`src/rtl/truth_table_sweeper.sv`:
```
// Exhaustive truth-table sweeper: drives every N_IN-bit vector, samples dut_out, checks it against EXP_TABLE.
// Latency: done rises HOLD_CYCLES*2**N_IN + 1 clocks after the start edge.
// Backpressure: none; start is honoured only in IDLE/DONE and ignored while a sweep runs.
//
// Ports: clk, rst (async active-high), start; dut_in/dut_out connect the block under test;
// busy/done/pass, err_count, fail_seen, first_fail_vec report the sweep result.
// Optional macro SWEEP_SIGNATURE_EN adds a 16-bit CRC-16-CCITT MISR output 'signature'.
module truth_table_sweeper #(
  parameter int N_IN        = 2,
  parameter int N_OUT       = 1,
  parameter int HOLD_CYCLES = 10,
  parameter logic [N_OUT*(2**N_IN)-1:0] EXP_TABLE = 4'b1000
) (
  input  logic              clk,
  input  logic              rst,
  input  logic              start,
  output logic [N_IN-1:0]   dut_in,
  input  logic [N_OUT-1:0]  dut_out,
  output logic              busy,
  output logic              done,
  output logic              pass,
  output logic [N_IN:0]     err_count,
  output logic              fail_seen,
  output logic [N_IN-1:0]   first_fail_vec
`ifdef SWEEP_SIGNATURE_EN
  ,
  output logic [15:0]       signature
`endif
);

  localparam int              HW        = $clog2(HOLD_CYCLES);
  localparam logic [HW-1:0]   HOLD_LAST = HW'(HOLD_CYCLES - 1);
  localparam logic [N_IN-1:0] VEC_LAST  = {N_IN{1'b1}};

  typedef enum logic [1:0] {S_IDLE, S_DRIVE, S_DONE} state_t;

  state_t          state;
  logic [HW-1:0]   hold;
  logic [N_OUT-1:0] exp_out;
  logic            sample;
  logic            mismatch;

  always_comb begin
    exp_out = EXP_TABLE[int'(dut_in)*N_OUT +: N_OUT];
    sample  = (state == S_DRIVE) && (hold == HOLD_LAST);
    // Case inequality: an X/Z response counts as a mismatch in simulation;
    // in hardware it reduces to a plain bitwise compare.
    mismatch = (dut_out !== exp_out);
  end

  always_ff @(posedge clk or posedge rst) begin
    if (rst) begin
      state          <= S_IDLE;
      hold           <= '0;
      dut_in         <= '0;
      busy           <= 1'b0;
      done           <= 1'b0;
      pass           <= 1'b0;
      err_count      <= '0;
      fail_seen      <= 1'b0;
      first_fail_vec <= '0;
`ifdef SWEEP_SIGNATURE_EN
      signature      <= 16'hFFFF;
`endif
    end else begin
      case (state)
        S_IDLE, S_DONE: begin
          if (start) begin
            state          <= S_DRIVE;
            hold           <= '0;
            dut_in         <= '0;
            busy           <= 1'b1;
            done           <= 1'b0;
            pass           <= 1'b0;
            err_count      <= '0;
            fail_seen      <= 1'b0;
            first_fail_vec <= '0;
`ifdef SWEEP_SIGNATURE_EN
            signature      <= 16'hFFFF;
`endif
          end else if (state == S_DONE) begin
            // Result flags register one clock after the final sample so
            // pass sees the fully updated error count.
            busy <= 1'b0;
            done <= 1'b1;
            pass <= (err_count == '0);
          end
        end

        S_DRIVE: begin
          if (sample) begin
            hold <= '0;
            if (mismatch) begin
              err_count <= err_count + 1'b1;
              if (!fail_seen) begin
                fail_seen      <= 1'b1;
                first_fail_vec <= dut_in;
              end
            end
`ifdef SWEEP_SIGNATURE_EN
            signature <= {signature[14:0], 1'b0}
                       ^ ({16{signature[15]}} & 16'h1021)
                       ^ {{(16-N_OUT){1'b0}}, dut_out};
`endif
            // The last vector stays on dut_in once the sweep completes.
            if (dut_in == VEC_LAST) state  <= S_DONE;
            else                    dut_in <= dut_in + 1'b1;
          end else begin
            hold <= hold + 1'b1;
          end
        end

        default: state <= S_IDLE;
      endcase
    end
  end

endmodule

```
`config.mk`:
```
export PLATFORM = asap7
export DESIGN_NAME = truth_table_sweeper
export DESIGN_NICKNAME = d
export VERILOG_FILES = /design/src/rtl/truth_table_sweeper.sv
export SDC_FILE = /design/constraint.sdc
export NUM_CORES = 1
export LEC_CHECK = 0
export ABC_AREA = 0
export BUFFER_PORTS_ARGS = -buffer_cell BUFx2_ASAP7_75t_R
export CAP_MARGIN = 0
export CORE_AREA = 1 1 6.3 6.5
export CORNER = WC
export DETAILED_ROUTE_END_ITERATION = 7
export DIE_AREA = 0 0 7.3 7.5
export PLACE_DENSITY = 0.85
export RECOVER_POWER = 100
export SLEW_MARGIN = 20
export SYNTH_ARGS = -nofsm -noshare
export SYNTH_HDL_FRONTEND = slang
export SYNTH_SLANG_ARGS = --single-unit
```
`constraint.sdc`:
```
# times in ps, capacitances in fF
create_clock -name clk -period 343 [get_ports clk]
set_clock_uncertainty 10 [all_clocks]
set_input_delay 17.15 -clock clk [delete_from_list [all_inputs] [get_ports clk]]
set_output_delay 17.15 -clock clk [all_outputs]
set_load 5 [all_outputs]
```
# Word level (Yosys, flattened, before mapping)

Cells that the tools add are included.
Widths: inputs -> output; s select.

Register bits after elaboration: 17

Add/sub/neg operators: 3
Reductions and logical operators: 12
Mux-type cells: 29
Eq/ne operators: 11
Shift operators: 1

Operators with widths:

| kind                   | count |
|---|---|
| $mux 2                 | 9 |
| $pmux 2 s2             | 3 |
| $ne 2x2->1 const B     | 5 |
| $mux 1                 | 9 |
| $mux 3                 | 3 |
| $mux 4                 | 2 |
| $pmux 4 s2             | 1 |
| $reduce_and 4->1       | 2 |
| $pmux 3 s2             | 1 |
| $reduce_and 5->1       | 1 |
| $add 4x1->4 const B    | 1 |
| $eq 2x2->1 const B     | 2 |
| $eq 4x4->1 const B     | 1 |
| $reduce_and 2->1       | 2 |
| $reduce_bool 2->1      | 2 |
| $shiftx 4x3->1 const A | 1 |
| $add 3x1->3 const B    | 1 |
| $logic_not 3->1        | 1 |
| $reduce_and 3->1       | 1 |
| $add 2x1->2 const B    | 1 |
| $eq 2x1->1 const B     | 1 |
| $logic_not 2->1        | 1 |
| $ne 2x1->1 const B     | 1 |
| $pmux 1 s2             | 1 |
| 3 further kinds        | 3 |

# Depth between registers and ports, before layout

Gate-level depths: netlist of run 1.

Depth in word-level cells: 5
Gate-level depth with buffers: 5

# Least setup slack after synthesis of run 1

No wires, ideal clock.

Path type: register to register
Start point: register hold[0]
End point: register err_count[1]
Stages on the path, launching flop included: 6
Clock period less this slack: 377.2 ps
Arrival time: 331.8 ps
Required time: 297.5 ps
Path slack: -34.2 ps
Buffers on the path: 0
Cells stage by stage: DFFASRHQNx1 > INVx3 > AND4x2 > NAND2x2 > OR4x1 > NAND2x2

Cells in the longest elaborated chain, start to end: 4

Ends and longest elaborated chain:

| item                              | line | RTL |
|---|---|---|
| start: declaration                | 38   | `logic [HW-1:0] hold;` |
| start signal: assignment          | 109  | `hold <= hold + 1'b1;` |
| $eq 4x4->1                        | 45   | `sample = (state == S_DRIVE) && (hold == HOLD_LAST);` |
| $logic_and 1x1->1                 | 45   |  |
| $ne 2x2->1 (no source line)       | --   |  |
| $reduce_and 4->1 (no source line) | --   |  |
| end signal: assignment            | 94   | `err_count <= err_count + 1'b1;` |
| end: declaration                  | 22   | `output logic [N_IN:0] err_count,` |

No other way between the ends.
A chain may end at the register's enable or synchronous reset.

# Worst setup path in the final report of run 1

Ends and elaborated chain as after synthesis.

==> results by group, run 1 <==
Run status
  – Status: complete, no violations

STA
  – Fmax: 2.93 GHz
  – Final Setup Violations: 0
  – Period utilisation layout: 99.4%
  – Setup TNS Final: 0 ps
  – Hold WS: 8.25 ps
  – RSZ-0062 raised after global routing: true
  – Final hold viol count: 0
  – Setup ws final: 2.04 ps
  – Final min period: 341 ps
  – Slew margin rel.: 71.4%
  – Worst-margin pin slew: 91.6 ps
  – Slew Viols, Final: 0

Setup path
  – CP startpoint kind: flop
  – Crit. End Element: flop
  – Worst-path fanout max: 7
  – Worst EP required: 375 ps
  – Reg2Reg Setup Slack: 2 ps
  – Worst r2r src: hold[0]
  – FF-to-FF End: err_count[1]
  – CP Data Arrival Time: 373 ps
  – Worst-case reg-to-reg path depth: 5
  – WS Path Type: reg2reg

Run
  – Max_cap viols: 0

Cells and area
  – Most frequent cells in the layout: 42 x BUFx2, 17 x DFFASRHQNx1, 17 x TIEHIx1
  – Layout Nets: 156
  – Diodes inserted: 0
  – Commonest non-fill, non-tap cell in the layout: BUFx2
  – FF+latch area: 6.44 um^2
  – Area growth syn-to-layout: 39.1%
  – Layout cell share with drive strength beyond 1: 42.4%
  – Area of the multi-input gates: 5.99 um^2
  – Fillers: 174

Global routing
  – M2 GRT Util: 12.9%
  – Vias in the first global route: 1051
  – Grt M4 use: 2.22%
  – GRT M3 Usage: 12.8%
  – Pin count of the biggest net entering global routing: 18
  – Gr usage total: 6.28%
  – Grt peak-use layer: M2
  – Total congestion overflow: 0
  – First-pass GRT wire length: 436 um

Pwr
  – Sw power: 0.0000977 W
  – Lkg Pwr: 195 nW
  – Seq pwr share: 30.4%
  – Combinational power share: 56.5%
  – Sw Ratio: 41.4%
  – PD cells: 12600 nW/um^2
  – Pint: 0.000138 W
  – Clk pwr share: 13.1%
  – Maximum vdd drop: 6180 uV

Placement
  – Input/output buffers: 14
  – Placer Congestion: 0.480
  – Dpl ws: -0.0595 ps
  – Post-DP HPWL: 198 um

Synth
  – Top cell type's share of synthesized area: 48.0%
  – Ranking of synthesized cells by area: DFFASRHQNx1 48%, OAI21x1 6.9%, INVx1 5.5%
  – Yosys top cell by area: DFFASRHQNx1
  – #FFs+latches synth: 17
  – Seq/Total Area, Yosys: 48.0%
  – Syn_area_per_cell: 0.146 um^2
  – Ys Warns: 1
  – Mapped Area: 13.4 um^2
  – Post-Syn Instances: 92
  – Post-synth cell types: 29

Clock network
  – CTS root buffer: BUFx2
  – Num CTS Buffers: 3
  – Skew-Pair Late Insertion Delay: 67 ps
  – CTS tree: built
  – Sink Count: 17
  – Register clock-pin slew on the reported worst setup and hold paths: 47 ps
  – Number of H-tree levels: 1
  – Clock tree buffer depth: 2

Routing
  – Vias: 1056
  – M4 wire len: 25 um
  – Routed length per instance: 1.37 um
  – Drt first pass iters: 2
  – Drt drc: 0
  – Final WL: 261 um
  – Routed wire length on M3: 135 um
  – M2 WL: 88 um
  – DR vias/cell: 5.53
  – Post-route ant nets: 0
  – DRT iter0 DRCs: 10

Worst hold path
  – Worst min path class: in2reg
  – Hold depth: 4
  – WHS Endpoint: state[1]
  – Worst hold start: start

Floorplan
  – Num rows: 20
  – Die Width: 7.30 um
  – Overall die area: 54.8 um^2
  – I/O pin total: 15
  – Core box area: 28.3 um^2
  – Starting Density: 47.5%
  – Die height: 7.50 um
==> through the flow <==
step	instance area [um^2]	instances	utilization, %	total power, W
2_1_floorplan	14.1	108	-	0.000167
3_3_place_gp	17.5	177	61.9	0.000199
3_5_place_dp	17.5	177	61.9	0.000202
4_1_cts	18.3	186	64.6	0.000235
5_1_grt	18.7	191	66.0	0.000245
6_report	18.7	191	66.0	0.000236
==> routing by layer <==
metal	share of wire [%]	up-vias
M2	34	572
M6	0	0
M1	-	410
M7	0	-
M4	9.6	12
M5	3.8	0
M3	52	62
==> power groups by stage <==
stage	combinational (W)	clock, W	sequential [W]
floorplan	0.0000891	0	0.0000777
global placement	0.000127	0	0.0000727
detailed placement	0.000129	0	0.0000732
CTS	0.000131	0.0000319	0.0000718
global route	0.000139	0.0000332	0.0000725
finish	0.000133	0.0000310	0.0000716
==> state kept, by name, indices dropped and copies added, names as in the netlist <==
register	count
hold	4
err_count	3
dut_in	2
first_fail_vec	2
state	2
busy	1
done	1
fail_seen	1
pass	1
==> critical path, stage by stage, from the launching register on <==
cell         delay, ps
DFFASRHQNx1        112
INVx3               17
AND4x2              65
NAND2x2             28
OR4x1               65
NAND2x2             19
==> synth_stat cells, drive strengths merged <==
master	instances
AND2	2
AND3	1
AND4	2
AO21	8
AO22	1
AO32	2
AOI21	1
AOI22	1
BUF	2
DFFASRHQN	17
INV	18
NAND2	5
NOR2	4
OA21	6
OA211	1
OA22	1
OAI21	8
OAI22	3
OR3	4
OR4	2
TIEHI	1
XNOR2	2
==> how the worst max path moves through the flow <==
stage                         start           end  slack (ps)
final                       hold[0]  err_count[1]           2
after global routing        hold[0]  err_count[1]          -2
after CTS                  state[0]     dut_in[0]        0.09
after detailed placement    hold[3]  err_count[1]       -0.06
after global placement      hold[3]  err_count[1]           4
after floorplan           dut_in[0]  err_count[2]         -28
==> layout make-up <==
class	count	area share (%)
multi-input cells	54	32.1
clock buffers	4	2.26
flip-flops and latches	17	34.5
inverters	18	4.45
well taps	40	6.25
tie cells	17	3.98
repair buffers	41	16.5
==> what timing repair did <==
action	CTS	global route
hold buffers	3	2
gates resized for setup	0	2
setup endpoints to repair	2	3
endpoints found under the hold margin	22	1
pin swaps	1	0
setup buffers	2	1
==> kinds of logic (layout without fill, tap and decap cells) <==
logic type | Yosys count | in the layout | synth area share [%]
AO/OA/AOI/OAI | 32 | 32 | 26.6
XOR/XNOR | 2 | 2 | 2.50
buffers and inverters | 20 | 63 | 7.17
flip-flops | 17 | 17 | 48.0
other | 1 | 17 | 0.326
AND/OR/NAND/NOR | 20 | 20 | 15.4
Note: power is estimated with default switching activity, not from simulation.
==> run 2, diff against run 1 <==
Settings changed: RECOVER_POWER 100 to not set, SETUP_SLACK_MARGIN set to 15.0.
==> results by group, run 2 (synthesis results as in run 1) <==
Clock network
  – Register clock-pin slew on the reported worst setup and hold paths: 44 ps
  – CTS tree: built
  – CTS root buffer: BUFx2
  – Skew-Pair Late Insertion Delay: 65 ps
  – Num CTS Buffers: 3
  – Clock tree buffer depth: 2
  – Number of H-tree levels: 1
  – Sink Count: 17

Setup path
  – Worst r2r src: hold[0]
  – Worst EP required: 373 ps
  – CP Data Arrival Time: 376 ps
  – FF-to-FF End: err_count[1]
  – Crit. End Element: flop
  – Reg2Reg Setup Slack: -3 ps
  – CP startpoint kind: flop
  – WS Path Type: reg2reg
  – Worst-case reg-to-reg path depth: 5
  – Worst-path fanout max: 7

Routing
  – DR vias/cell: 5.66
  – Final WL: 272 um
  – Routed length per instance: 1.42 um
  – Drt drc: 0
  – DRT iter0 DRCs: 10
  – Drt first pass iters: 2
  – Post-route ant nets: 0
  – Vias: 1081

STA
  – Setup ws final: -3.12 ps
  – Final min period: 346 ps
  – Final Setup Violations: 3
  – Final hold viol count: 0
  – RSZ-0062 raised after global routing: true
  – Fmax: 2.89 GHz
  – Period utilisation layout: 101%
  – Slew margin rel.: 29.5%
  – Worst-margin pin slew: 226 ps
  – Slew Viols, Final: 0

Run
  – Max_cap viols: 0

Cells and area
  – Layout Nets: 156
  – Layout cell share with drive strength beyond 1: 41.7%
  – Diodes inserted: 0
  – Largest reg by FF count: hold
  – Leading registers by flop count: hold x4, err_count x3
  – Largest register FFs: 4
  – Commonest non-fill, non-tap cell in the layout: BUFx2
  – Most frequent cells in the layout: 40 x BUFx2, 17 x DFFASRHQNx1, 17 x TIEHIx1
  – Area growth syn-to-layout: 38.8%
  – Post-route insts no fill: 191
  – Fillers: 148

Pwr
  – PD cells: 12500 nW/um^2
  – Maximum vdd drop: 6350 uV
  – Lkg Pwr: 199 nW

Placement
  – Dpl ws: 4.29 ps
  – Post-DP HPWL: 197 um
  – Input/output buffers: 14
  – Cell Count Post-Placement: 180
  – Placer Congestion: 0.481

Global routing
  – Gr usage total: 6.04%
  – Total congestion overflow: 0
  – Pin count of the biggest net entering global routing: 18
  – First-pass GRT wire length: 431 um
  – Vias in the first global route: 1003

Worst hold path
  – WHS Endpoint: fail_seen
  – Hold depth: 4
  – Worst min path class: in2reg
  – Worst hold start: dut_out

Floorplan
  – Overall die area: 54.8 um^2
  – Core box area: 28.3 um^2
  – I/O pin total: 15
  – Die height: 7.50 um
  – Num rows: 20
  – Die Width: 7.30 um
  – Starting Density: 47.5%

Run status
  – Failing checks: negative setup slack
  – Status: complete, but fails checks
run 2: worst max path at each step:
stage,startpoint,endpoint,cells after the start
finish,hold[0],err_count[1],5
global route,dut_in[0],err_count[1],5
CTS,hold[0],err_count[1],5
detailed placement,hold[3],err_count[1],5
global placement,hold[3],err_count[1],5
floorplan,dut_in[0],err_count[2],5
run 2: power by group:
group / internal, W / switching, W / leakage (nW) / total [W]
combinational: 0.0000639 / 0.0000734 / 158 / 0.000137
sequential: 0.0000603 / 0.0000117 / 37.3 / 0.0000721
clock: 0.00000923 / 0.0000138 / 3.77 / 0.0000231
total: 0.000133 / 0.0000989 / 199 / 0.000233
run 2: worst max-delay path, cell delays in order (launching register included):
cell and delay (ps):
DFFASRHQNx1 111, INVx3 18, AND4x2 67, NAND2x2 29
OR4x1 66, NAND2x2 19
run 2: layout make-up:
type | instances | area, um^2 | area share (%)
inverter | 18 | 0.831 | 4.46
multi-input combinational | 54 | 5.98 | 32.1
tie | 17 | 0.744 | 3.99
tap | 40 | 1.17 | 6.26
timing repair buffer | 41 | 3.18 | 17.1
sequential | 17 | 6.44 | 34.6
clock buffer | 4 | 0.292 | 1.56
run 2: per-layer routing:
| layer | track usage (%) | vias to the layer above | routed length (um) |
|---|---|---|---|
| M1 | - | 410 | - |
| M6 | 0 | 0 | 0 |
| M3 | 12.8 | 57 | 143 |
| M2 | 12.7 | 599 | 99 |
| M5 | 1.98 | 0 | 8 |
| M4 | 1.98 | 15 | 21 |
| M7 | 0 | - | 0 |
run 2: what timing repair did:
item                                    4_1_cts  5_1_grt
gates resized for setup                       1        2
pin swaps                                     5        2
setup buffers                                 3        2
hold buffers                                  2        0
endpoints found under the setup margin        9        9
endpoints found under the hold margin        20        0
run 2: stage by stage:
step / hold WS [ps] / cell area (um^2) / setup TNS (ps) / utilization (%) / total power [W]
floorplan: 32.8 / 14.1 / -99.8 / - / 0.000167
global placement: 63.8 / 17.8 / 0 / 62.9 / 0.000202
detailed placement: 64.8 / 17.8 / 0 / 62.9 / 0.000203
CTS: 2.36 / 18.5 / -2.04 / 65.3 / 0.000228
global route: 3.39 / 18.6 / -26.6 / 65.9 / 0.000240
finish: 6.14 / 18.6 / -4.48 / 65.9 / 0.000233
==> run 3, diff against run 2 <==
Settings changed: CORE_AREA 1 1 6.3 6.5 to 1 1 5.8 7.1, DIE_AREA 0 0 7.3 7.5 to 0 0 6.8 8.1, PLACE_DENSITY 0.85 to 0.84.
==> results by group, run 3 (synthesis results as in run 1) <==
Run status
  – Status: complete, but fails checks
  – Failing checks: negative setup slack

Cells and area
  – Diodes inserted: 0
  – Final non-filler cell area: 19.4 um^2
  – Layout Nets: 162
  – Leading registers by flop count: hold x4, err_count x3
  – Largest reg by FF count: hold
  – Largest register FFs: 4
  – Area growth syn-to-layout: 44.5%
  – Commonest non-fill, non-tap cell in the layout: BUFx2
  – Layout cell share with drive strength beyond 1: 44.6%
  – Most frequent cells in the layout: 39 x BUFx2, 17 x DFFASRHQNx1, 17 x TIEHIx1
  – Final core occ: 68.8%

STA
  – Slew Viols, Final: 0
  – Fmax: 2.87 GHz
  – Final Setup Violations: 3
  – Final min period: 349 ps
  – Worst-margin pin slew: 223 ps
  – RSZ-0062 raised after global routing: true
  – Period utilisation layout: 102%
  – Setup ws final: -5.83 ps
  – Slew margin rel.: 30.2%
  – Final hold viol count: 0

Routing
  – Vias: 1106
  – M2 WL: 88 um
  – DRT iter0 DRCs: 14
  – Routed length per instance: 1.44 um
  – Post-route ant nets: 0
  – DR vias/cell: 5.50
  – Routed wire length on M3: 165 um
  – Final WL: 290 um
  – Drt first pass iters: 3
  – Drt drc: 0
  – M4 wire len: 23 um

Clock network
  – CTS root buffer: BUFx2
  – Number of H-tree levels: 1
  – Skew-Pair Late Insertion Delay: 68 ps
  – Num CTS Buffers: 3
  – CTS tree: built
  – Sink Count: 17
  – Clock tree buffer depth: 2
  – Register clock-pin slew on the reported worst setup and hold paths: 48 ps

Placement
  – Post-DP HPWL: 204 um
  – Placer Congestion: 0.515
  – Placement Cell Area: 17.5 um^2
  – Input/output buffers: 14

Global routing
  – Vias in the first global route: 1071
  – Gr usage total: 6.91%
  – First-pass GRT wire length: 476 um
  – Total congestion overflow: 0
  – Pin count of the biggest net entering global routing: 18

Setup path
  – Worst r2r src: hold[3]
  – Worst-case reg-to-reg path depth: 5
  – WS Path Type: reg2reg
  – Worst-path fanout max: 7
  – Worst Setup EP: err_count[1]
  – CP startpoint kind: flop
  – CP startpoint: hold[3]
  – Crit. End Element: flop
  – Reg2Reg Setup Slack: -6 ps
  – FF-to-FF End: err_count[1]
  – Worst EP required: 376 ps
  – CP Data Arrival Time: 381 ps

Pwr
  – Sw Ratio: 40.7%
  – Seq pwr share: 28.8%
  – Clk pwr share: 12.5%
  – Pint: 0.000147 W
  – PD cells: 12800 nW/um^2
  – Sw power: 0.000101 W
  – Maximum vdd drop: 5700 uV
  – Combinational power share: 58.8%
  – Lkg Pwr: 213 nW

Floorplan
  – Die Width: 6.80 um
  – Die height: 8.10 um
  – Starting Density: 47.6%
  – Overall die area: 55.1 um^2
  – I/O pin total: 15
  – Core box area: 28.2 um^2
  – Num rows: 22

Run
  – Max_cap viols: 0

Worst hold path
  – Worst min path class: in2reg
-- run 3: through the flow --
| step | setup WS (ps) | hold slack [ps] | cells | power, W | setup TNS, ps |
|---|---|---|---|---|---|
| 6_report | -5.83 | 2.78 | 201 | 0.000249 | -12.8 |
| 5_1_grt | -16.0 | 4.71 | 201 | 0.000256 | -48.6 |
| 4_1_cts | -6.38 | 1.24 | 195 | 0.000239 | -6.73 |
| 3_5_place_dp | -4.44 | 66.6 | 181 | 0.000201 | -4.44 |
| 3_3_place_gp | 1.67 | 66.3 | 181 | 0.000198 | 0 |
| 2_1_floorplan | -28.0 | 32.8 | 108 | 0.000167 | -99.8 |
-- run 3: what timing repair did --
item,in CTS,in global routing
pin swaps,7,6
gates cloned,0,0
hold buffers,2,0
setup buffers,8,6
resized for setup,3,5
endpoints found under the hold margin,20,0
setup endpoints to repair,11,12
-- run 3: worst min path at each step --
stage,start,to,slack [ps],cells past startpoint
2_1_floorplan,start,fail_seen,33,2
3_3_place_gp,start,err_count[2],66,4
3_5_place_dp,start,state[1],67,3
4_1_cts,dut_out,err_count[1],1,4
5_1_grt,dut_out,err_count[1],5,4
6_report,dut_out,err_count[1],3,4
-- run 3: power groups by stage --
stage	Combinational (W)	Clock, W	Sequential (W)
finish	0.000146	0.0000310	0.0000716
global route	0.000151	0.0000328	0.0000725
CTS	0.000137	0.0000313	0.0000713
detailed placement	0.000127	0	0.0000738
global placement	0.000125	0	0.0000734
floorplan	0.0000891	0	0.0000777
-- run 3: layer usage --
| layer | global-route usage, % | vias up | part of all wire (%) |
|---|---|---|---|
| M7 | 0 | - | 0 |
| M5 | 3.30 | 0 | 4.8 |
| M6 | 0 | 0 | 0 |
| M1 | - | 421 | - |
| M3 | 15.1 | 72 | 57 |
| M4 | 1.93 | 18 | 7.9 |
| M2 | 13.1 | 595 | 30 |
-- run 3: final cells by class --
type                            count  area, um^2
Clock buffer                        4       0.423
Sequential cell                    17        6.44
Inverter                           18       0.831
Timing Repair Buffer               47        3.65
Fill cell                         145        8.82
Multi-Input combinational cell     54        6.04
Tap cell                           44        1.28
Tie cell                           17       0.744
-- run 3: critical path, stage by stage (launching register included) --
cell and delay, ps:
DFFASRHQNx1 102, INVx1 26, AND4x2 68, NAND2x2 29, OR4x1 70, NAND2x2 19
